$ cat config.mk
export PLATFORM = ihp-sg13g2
export DESIGN_NAME = req_encoder_4to2
export DESIGN_NICKNAME = d
export VERILOG_FILES = /design/src/rtl/req_encoder_4to2.sv
export SDC_FILE = /design/constraint.sdc
export NUM_CORES = 1
export LEC_CHECK = 0
export BUFFER_PORTS_ARGS = -buffer_cell sg13g2_buf_2
export CAP_MARGIN = 20
export CORE_AREA = 25 25 88 91
export CTS_CLUSTER_SIZE = 8
export DETAILED_ROUTE_END_ITERATION = 16
export DIE_AREA = 0 0 113 116
export GPL_TIMING_DRIVEN = 0
export PLACE_DENSITY_LB_ADDON = 0.08
export SYNTH_ARGS = -nofsm -noshare
export SYNTH_HDL_FRONTEND = slang
export SYNTH_SLANG_ARGS = --single-unit
$ cat constraint.sdc
create_clock -name clk -period 2.6 [get_ports clk]
set_input_delay 0.78 -clock clk [delete_from_list [all_inputs] [get_ports clk]]
set_output_delay 0.78 -clock clk [all_outputs]
set_load 0.005 [all_outputs]
$ cat src/rtl/req_encoder_4to2.sv
// req_encoder_4to2: latches request pulses into a pending set and
// grants one index at a time on a valid/ready handshake.
// Ports: clk, rst_n (async active-low), req_in[N_REQ],
//   out_valid/out_ready/out_idx[IDX_W] handshake, pending[N_REQ], drop.
// Build option: define REQ_ENC_ROUND_ROBIN_EN for round-robin selection;
//   when undefined, the lowest set index wins (fixed priority).
module req_encoder_4to2 #(
   parameter int N_REQ = 4,
   parameter int IDX_W = 2
) (
   input  logic             clk,
   input  logic             rst_n,
   input  logic [N_REQ-1:0] req_in,
   output logic             out_valid,
   input  logic             out_ready,
   output logic [IDX_W-1:0] out_idx,
   output logic [N_REQ-1:0] pending,
   output logic             drop
);

   typedef enum logic {IDLE, HOLD} state_t;

   state_t           state_q, state_d;
   logic             out_valid_q, out_valid_d;
   logic [IDX_W-1:0] out_idx_q, out_idx_d;
   logic [N_REQ-1:0] pending_q, pending_d;
   logic             drop_q, drop_d;
`ifdef REQ_ENC_ROUND_ROBIN_EN
   logic [IDX_W-1:0] last_q, last_d;
`endif

   logic [N_REQ-1:0] cand;
   logic [N_REQ-1:0] sel_oh;
   logic [N_REQ-1:0] idx_oh;
   logic [IDX_W-1:0] sel_idx;
   logic             sel_found;
   logic             load;

   assign cand   = pending_q | req_in;
   assign sel_oh = N_REQ'(1) << sel_idx;
   assign idx_oh = N_REQ'(1) << out_idx_q;
   assign load   = (state_q == IDLE) || out_ready;

   // Selection of the next index out of the candidate set.
`ifdef REQ_ENC_ROUND_ROBIN_EN
   always_comb begin
      int j;
      j         = 0;
      sel_found = 1'b0;
      sel_idx   = '0;
      // Search begins just after the last grant and wraps around.
      for (int k = 1; k <= N_REQ; k++) begin
         j = (int'(last_q) + k) % N_REQ;
         if (!sel_found && cand[j]) begin
            sel_found = 1'b1;
            sel_idx   = IDX_W'(j);
         end
      end
   end
`else
   always_comb begin
      sel_found = 1'b0;
      sel_idx   = '0;
      // Walk downward so the lowest set bit is the final winner.
      for (int k = N_REQ - 1; k >= 0; k--) begin
         if (cand[k]) begin
            sel_found = 1'b1;
            sel_idx   = IDX_W'(k);
         end
      end
   end
`endif

   always_comb begin
      state_d     = state_q;
      out_valid_d = out_valid_q;
      out_idx_d   = out_idx_q;
      pending_d   = pending_q;
      drop_d      = 1'b0;
`ifdef REQ_ENC_ROUND_ROBIN_EN
      last_d      = last_q;
`endif
      if (load) begin
         if (sel_found) begin
            state_d     = HOLD;
            out_valid_d = 1'b1;
            out_idx_d   = sel_idx;
            pending_d   = cand & ~sel_oh;
            // A bit served this edge is one grant, not a collision.
            drop_d      = |(req_in & pending_q & ~sel_oh);
`ifdef REQ_ENC_ROUND_ROBIN_EN
            last_d      = sel_idx;
`endif
         end else begin
            state_d     = IDLE;
            out_valid_d = 1'b0;
            pending_d   = '0;
         end
      end else begin
         // Stalled: a re-request of the shown index merges into
         // the grant already on the output.
         pending_d = pending_q | (req_in & ~idx_oh);
         drop_d    = |(req_in & pending_q);
      end
   end

   always_ff @(posedge clk or negedge rst_n) begin
      if (!rst_n) begin
         state_q     <= IDLE;
         out_valid_q <= 1'b0;
         out_idx_q   <= '0;
         pending_q   <= '0;
         drop_q      <= 1'b0;
`ifdef REQ_ENC_ROUND_ROBIN_EN
         last_q      <= IDX_W'(N_REQ - 1);
`endif
      end else begin
         state_q     <= state_d;
         out_valid_q <= out_valid_d;
         out_idx_q   <= out_idx_d;
         pending_q   <= pending_d;
         drop_q      <= drop_d;
`ifdef REQ_ENC_ROUND_ROBIN_EN
         last_q      <= last_d;
`endif
      end
   end

   assign out_valid = out_valid_q;
   assign out_idx   = out_idx_q;
   assign pending   = pending_q;
   assign drop      = drop_q;

endmodule
==> impl_metrics.toml, run 1 <==
[power]
swShare = 0.196
intPower_w = 0.000205
seq_power_share = 0.688
peakVddDrop_v = 0.000444
leakagePower_nw = 195
clkPwrFrac = 0.197
power_density_nw_per_um2 = 289
combPwrFrac = 0.115
p_switching_w = 0.0000498

[global_routing]
grt_max_degree = 9
gr-total-overflow = 0
grt_usage = 0.0207
antenna_found_initial = 0
grt_pass1_wl_mm = 2.81
grt_pass1_vias = 442

[floorplan]
die_w_um = 113
core_area_um2 = 4010
row_count = 17
dieArea_um2 = 13100
taps = 0
die_y_um = 116
initial_core_util = 0.181
ios = 15

[synth]
synthCells = 44
yosys_register_bits = 8
syn_area_per_cell_um2 = 16.5
synth_cell_types = 14
syn-num-nets = 51
syn-cell-area_um2 = 728
yosysWarningCount = 1
seq_area_frac_synth = 0.539

[critical_path]
critical_path_class = "primary input to flop"
max_stage_delay_ps = 220
cp.required_ps = 2640
crit_path_frequent_cell = "or2_1"
arrival_ps = 1490
cp-end-kind = "flop"
cpMaxStageDelayCell = "nor4_2"
start_kind = "primary input"
crit_family = "simple AND/OR/NAND/NOR gates"
crit_path_cell_trace = "buf_2, or2_1, nor4_2, a21oi_1, or2_1"
critPathMaxFanout = 5
cp_num_buf_inv = 1

[final_layout]
drive_above_1_share = 0.295
syn_to_final_growth_pct = 21.2
instances_no_fill = 61
insertedDiodeCount = 0
fill_cells = 300
final_nets = 70
final_common_cell = "buf_2"
most-common-layout-cells = "buf_2, a21oi_1, dfrbpq_1"

[drt]
wl_metal3_um = 903
routed_wl_mm = 1.82
dr_wl_metal4_um = 2
drc_errors = 0
drt-initial-drc-count = 15
antenna_left = 0
wl_metal2_um = 917
first_pass_iters = 3
wl_per_cell_um = 29.9
vias_per_cell = 6.15
num_vias = 375

[timing]
slew_viol_final = 0
finalCriticalPeriod_ps = 1440
final-hold-violation-count = 0
min_period_over_period = 0.556
slew_headroom = 0.908
clock.fmax_mhz = 692
rsz0062_at_grt = "false"
clock_skew_ps = 2.46
fanout_violations = 0
setup-tns-final_ps = 0
setup_viol = 0
worst_pin_slew_ps = 230

[clocking]
clock_latency_ps = 150
cts.path.max_buffers = 2
cts_tree = "built"
cts_resized = 0
cts_made_buffers = 3
htreeDepth = 1
cts_sinks = 8
clk_pin_slew_ps = 50
hold_buffers = 0
cts_post_setup_buffers_inserted = 0
root_buffer = "buf_2"

[place]
dpl.cell_count = 58
place.detailed.hpwl_mm = 1.44
routabilityCongestion = 0.494
io_buffers = 14

[run_status]
status = "finished clean"

[run]
maxCapViolCount = 0

[hold_path]
min-delay-path-class = "flop to flop"
[cell type report]
type | count | area (um2) | area share
Clock buffer | 3 | 27.2 | 0.0309
Sequential cell | 8 | 392 | 0.444
Inverter | 3 | 16.3 | 0.0185
Timing Repair Buffer | 14 | 127 | 0.144
Multi-Input combinational cell | 33 | 319 | 0.362
[cell usage after synthesis]
master    number  area [um2]
inv_1          3        16.3
nor4_2         1        21.8
nor2b_1        1        9.07
nand2_1        1        7.26
dfrbpq_1       8         392
or2_1          2        18.1
nor2_1         5        36.3
nor4_1         1        10.9
a21oi_1        9        81.6
nand3b_1       3        38.1
a22oi_1        3        32.5
nand3_1        2        18.1
o21ai_1        4        36.3
nand2b_1       1        9.07
[power groups by stage]
| stage | combinational [W] | sequential (W) | clock, W |
|---|---|---|---|
| 3_5_place_dp | 0.0000300 | 0.000177 | 0 |
| 3_3_place_gp | 0.0000303 | 0.000178 | 0 |
| 5_1_grt | 0.0000341 | 0.000176 | 0.0000597 |
| 4_1_cts | 0.0000303 | 0.000175 | 0.0000534 |
| 2_1_floorplan | 0.0000129 | 0.000176 | 0 |
| 6_report | 0.0000294 | 0.000175 | 0.0000501 |
[worst register-to-register path, stage by stage (launching register included)]
cell and delay [ps]:
dfrbpq_1 230, or2_1 160, nor4_2 220, a21oi_1 130, or2_1 120
[sequential cells by signal, summed over array words and instances, names as in the netlist]
signal	cells
pending	4
out_valid	1
drop	1
out_idx	2
[layer usage]
metal   share of wire  up-vias  track usage
Metal5              0        -            0
Metal4         0.0011        0            0
Metal3           0.50        2       0.0370
Metal2           0.50      173       0.0468
Metal1              -      200            -
[final timing paths]
path,startpoint,to,slack [ps],depth (start not counted)
max,req_in[1],drop,1160,5
max reg2reg,pending[1],drop,1630,4
max in group asynchronous,rst_n,pending[1],1690,1
min in group asynchronous,rst_n,pending[3],890,1
min reg2reg,pending[2],pending[2],330,2
min,pending[2],pending[2],330,2
[cells by family after synthesis]
family	Yosys count	synth area share
flip-flops	8	0.539
buffers and inverters	3	0.0224
AND/OR/NAND/NOR	17	0.232
AO/OA/AOI/OAI	16	0.207
[stage by stage]
| stage | setup WS (ps) | hold slack, ps | util | total power (W) | area, um2 |
|---|---|---|---|---|---|
| 2_1_floorplan | 1220 | 300 | - | 0.000189 | 728 |
| 3_5_place_dp | 995 | 315 | 0.213 | 0.000207 | 855 |
| 4_1_cts | 1160 | 330 | 0.220 | 0.000259 | 882 |
| 6_report | 1160 | 328 | 0.220 | 0.000255 | 882 |
| 5_1_grt | 1110 | 363 | 0.220 | 0.000270 | 882 |
| 3_3_place_gp | 971 | 319 | 0.213 | 0.000208 | 855 |
Note: power is estimated with default switching activity, not from simulation.
==> run 2, diff against run 1 <==
--- a/config.mk
+++ b/config.mk
@@ -5,6 +5,7 @@
 export SDC_FILE = /design/constraint.sdc
 export NUM_CORES = 1
 export LEC_CHECK = 0
+export ABC_AREA = 1
 export BUFFER_PORTS_ARGS = -buffer_cell sg13g2_buf_2
 export CAP_MARGIN = 20
 export CORE_AREA = 25 25 88 91
==> constraint.sdc (replaced) <==
create_clock -name clk -period 1.3 [get_ports clk]
set_input_delay 0.39 -clock clk [delete_from_list [all_inputs] [get_ports clk]]
set_output_delay 0.39 -clock clk [all_outputs]
set_load 0.005 [all_outputs]
==> impl_metrics.toml, run 2 <==
[run_status]
status = "finished clean"

[place]
place.detailed.hpwl_mm = 1.42
routabilityCongestion = 0.481
io_buffers = 14
pre_cts_slack_ps = 291
dpl.cell_count = 74

[power]
p_switching_w = 0.0000944
clkPwrFrac = 0.188
peakVddDrop_v = 0.00270
swShare = 0.185
combPwrFrac = 0.122
power_density_nw_per_um2 = 531
leakagePower_nw = 193
intPower_w = 0.000415
seq_power_share = 0.690

[critical_path]
start_kind = "flop"
cpMaxStageDelayCell = "dfrbpq_1"
arrival_ps = 510
reg2reg_to = "drop"
critPathMaxFanout = 6
cp.required_ps = 910
crit_path_cell_trace = "buf_2"
cp-end-kind = "output pin"
r2r_cells = 6
max_stage_delay_ps = 250
reg2reg_from = "pending[0]"
reg2reg_slack_ps = 550
cp_num_buf_inv = 1
critical_path_class = "flop to output pin"
crit_family = "flip-flops"
crit_start = "out_idx[1]"

[synth]
syn_area_per_cell_um2 = 13.4
synth_cell_types = 13
synthTopCellsByArea = "dfrbpq_1, nand2_1, inv_1"
synth.most_common_cell = "nand2_1"
seq_area_frac_synth = 0.486
synth_top_area_cell = "dfrbpq_1"
syn-num-nets = 67
synth_common_cells = "nand2_1, inv_1, dfrbpq_1"
syn-cell-area_um2 = 806
synth_ff_type = "dfrbpq_1"
synthCells = 60
yosysWarningCount = 1
yosys_register_bits = 8
synth.top_cell.area_share = 0.486

[clocking]
cts_resized = 0
cts_tree = "built"
clock_latency_ps = 150
clk_pin_slew_ps = 50
cts_sinks = 8
cts.path.max_buffers = 2
cts_made_buffers = 3
htreeDepth = 1
root_buffer = "buf_2"
hold_buffers = 0
cts_post_setup_buffers_inserted = 0

[timing]
finalCriticalPeriod_ps = 899
setup-tns-final_ps = 0
slew_viol_final = 0
final-hold-violation-count = 0
clock_skew_ps = 1.38
min_period_over_period = 0.692
rsz0062_at_grt = "false"
whs_ps = 314
setup_viol = 0
fanout_violations = 0
slew_headroom = 0.944
clock.fmax_mhz = 1110
fin_ws_ps = 401
worst_pin_slew_ps = 140

[hold_path]
hp-start = "pending[3]"
hold_path_end = "pending[3]"
min-delay-path-class = "flop to flop"
hold_path_depth = 2

[final_layout]
largest_reg_flops = 4
drive_above_1_share = 0.299
final_common_cell = "nand2_1"
final_nets = 86
insertedDiodeCount = 0
syn_to_final_growth_pct = 19.1
final_util = 0.239
most-common-layout-cells = "nand2_1, buf_2, inv_1"
instances_no_fill = 77

[global_routing]
gr-total-overflow = 0
grt_usage = 0.0198
grt_max_degree = 9
grt_pass1_wl_mm = 2.58
antenna_found_initial = 0
grt_pass1_vias = 418

[floorplan]
taps = 0
die_w_um = 113
initial_core_util = 0.201
dieArea_um2 = 13100
core_area_um2 = 4010
die_y_um = 116
ios = 15
row_count = 17

[drt]
drt-initial-drc-count = 6
antenna_left = 0
vias_per_cell = 4.94
first_pass_iters = 4
routed_wl_mm = 1.68
drc_errors = 0
num_vias = 380
wl_per_cell_um = 21.8

[run]
maxCapViolCount = 0
run 2: cells by family after synthesis:
| group | count (synthesis) | share of synthesized area |
|---|---|---|
| buf+inv | 9 | 0.0608 |
| flops | 8 | 0.486 |
| compound gates | 1 | 0.0113 |
| simple gates | 42 | 0.441 |
run 2: metrics by stage:
stage / power, W / instance area [um2]
after floorplan: 0.000386 / 806
after global placement: 0.000422 / 933
after detailed placement: 0.000421 / 933
after CTS: 0.000518 / 960
after global routing: 0.000538 / 960
final: 0.000510 / 960
run 2: worst max path at each step:
| stage | endpoint | slack, ps | depth (start not counted) |
|---|---|---|---|
| after global routing | out_idx[1] | 350 | 1 |
| after global placement | drop | 270 | 7 |
| after detailed placement | drop | 290 | 8 |
| after floorplan | drop | 420 | 6 |
| final | out_idx[1] | 400 | 1 |
| after CTS | out_idx[1] | 390 | 1 |
run 2: cell type report:
class / count / area [um2]
Inverter: 9 / 49.0
Clock buffer: 3 / 27.2
Fill cell: 291 / 3050
Timing Repair Buffer: 14 / 127
Sequential cell: 8 / 392
Multi-Input combinational cell: 43 / 365
run 2: layer usage:
layer   GRT usage  vias to the layer above  routed length [um]
Metal5          0                        -                   0
Metal4          0                        0                   0
Metal2     0.0432                      153                 889
Metal1          -                      227                   -
Metal3     0.0364                        0                 792
run 2: power groups by stage:
| stage | clock, W | sequential (W) | combinational, W |
|---|---|---|---|
| floorplan | 0 | 0.000355 | 0.0000311 |
| global placement | 0 | 0.000356 | 0.0000661 |
| detailed placement | 0 | 0.000357 | 0.0000647 |
| CTS | 0.000100 | 0.000352 | 0.0000654 |
| global route | 0.000111 | 0.000354 | 0.0000728 |
| finish | 0.0000960 | 0.000352 | 0.0000621 |
==> run 3, diff against run 2 <==
==> constraint.sdc (replaced) <==
create_clock -name clk -period 0.84 [get_ports clk]
set_input_delay 0.252 -clock clk [delete_from_list [all_inputs] [get_ports clk]]
set_output_delay 0.252 -clock clk [all_outputs]
set_load 0.005 [all_outputs]
==> impl_metrics.toml, run 3 (same netlist as run 2, synthesis figures left out) <==
[global_routing]
grt_max_degree = 9
gr-total-overflow = 0
grt_usage = 0.0198
grt_pass1_vias = 418
use_metal3 = 0.0364
grt_busiest_layer = "Metal2"
grtUsagemetal4 = 0
grt_util_metal2 = 0.0432
grt_pass1_wl_mm = 2.58
antenna_found_initial = 0

[timing]
setup-tns-final_ps = 0
clock_skew_ps = 1.39
clock.fmax_mhz = 1320
whs_ps = 304
slew_viol_final = 0
setup_viol = 0
rsz0062_at_grt = "false"
finalCriticalPeriod_ps = 760
final-hold-violation-count = 0
slew_headroom = 0.943
worst_pin_slew_ps = 144
min_period_over_period = 0.904
fanout_violations = 0

[drt]
drt-initial-drc-count = 6
drc_errors = 0
routed_wl_mm = 1.68
wl_per_cell_um = 21.5
antenna_left = 0
num_vias = 377
first_pass_iters = 4
vias_per_cell = 4.83

[final_layout]
fill_cells = 290
final_common_cell = "nand2_1"
insertedDiodeCount = 0
instances_no_fill = 78
multiInputGateArea_um2 = 365
final_util = 0.242
syn_to_final_growth_pct = 20.5
seqCellArea_um2 = 396
final_nets = 87
largest_reg_flops = 4
most-common-layout-cells = "nand2_1, buf_2, inv_1"
drive_above_1_share = 0.321

[floorplan]
dieArea_um2 = 13100
taps = 0
core_area_um2 = 4010
row_count = 17
die_w_um = 113
initial_core_util = 0.201
ios = 15
die_y_um = 116

[hold_path]
hold_path_depth = 3
hp-start = "req_in[3]"
min-delay-path-class = "primary input to flop"
hold_path_end = "pending[3]"

[critical_path]
crit_start = "out_idx[1]"
critical_path_class = "flop to output pin"
critPathMaxFanout = 6
worst-path-stages = 1
cp_num_buf_inv = 1
reg2reg_slack_ps = 90
cp-end-kind = "output pin"
crit_path_cell_trace = "buf_2"
reg2reg_from = "pending[2]"
cpMaxStageDelayCell = "dfrbpq_1"
reg2reg_to = "out_idx[1]"
max_stage_delay_ps = 250
r2r_cells = 7
start_kind = "flop"
cp.required_ps = 590
arrival_ps = 510
crit_family = "flip-flops"

[power]
peakVddDrop_v = 0.00417
power_density_nw_per_um2 = 819
leakagePower_nw = 192
power_w = 0.000795

[clocking]
cts_sinks = 8
cts_tree = "built"
cts_made_buffers = 3
root_buffer = "buf_2"
clock_latency_ps = 150
cts.path.max_buffers = 2
htreeDepth = 1
clk_pin_slew_ps = 50

[place]
io_buffers = 14
routabilityCongestion = 0.481
place.detailed.hpwl_mm = 1.42
dpl.cell_count = 74

[run]
maxCapViolCount = 0

[run_status]
status = "finished clean"
==> run 3: metrics by stage <==
step / cell area [um2] / setup WS (ps)
final: 971 / 80.3
after global routing: 971 / 4.28
after CTS: 960 / 63.0
after detailed placement: 933 / -31.4
after global placement: 933 / -50.1
after floorplan: 806 / 101
==> run 3: final cells by class <==
type	count	share of cell area
inverters	9	0.0505
flip-flops and latches	8	0.407
multi-input cells	43	0.376
clock buffers	3	0.0280
repair buffers	15	0.138
==> run 3: where the power goes <==
part,switching [W],total (W),internal [W]
clock network,0.0000783,0.000149,0.0000705
registers,0.0000184,0.000548,0.000529
logic,0.0000503,0.0000983,0.0000480
total,0.000147,0.000795,0.000648
==> run 3: what timing repair did <==
action / 4_1_cts / 5_1_grt
hold buffers: 0 / 0
endpoints found under the setup margin: 0 / 1
gates resized for setup: 0 / 2
setup buffers: 0 / 1
hold endpoints to repair: 0 / 0
==> run 3: how the worst max path moves through the flow <==
stage               slack (ps)    endpoint
finish                      80  out_idx[1]
detailed placement         -30        drop
global placement           -50        drop
global route                 4        drop
floorplan                  100        drop
CTS                         60  out_idx[1]
==> run 3: metal layers <==
metal	wire length (um)	vias to the layer above
Metal1	-	228
Metal2	892	149
Metal3	783	0
Metal4	0	0
Metal5	0	-
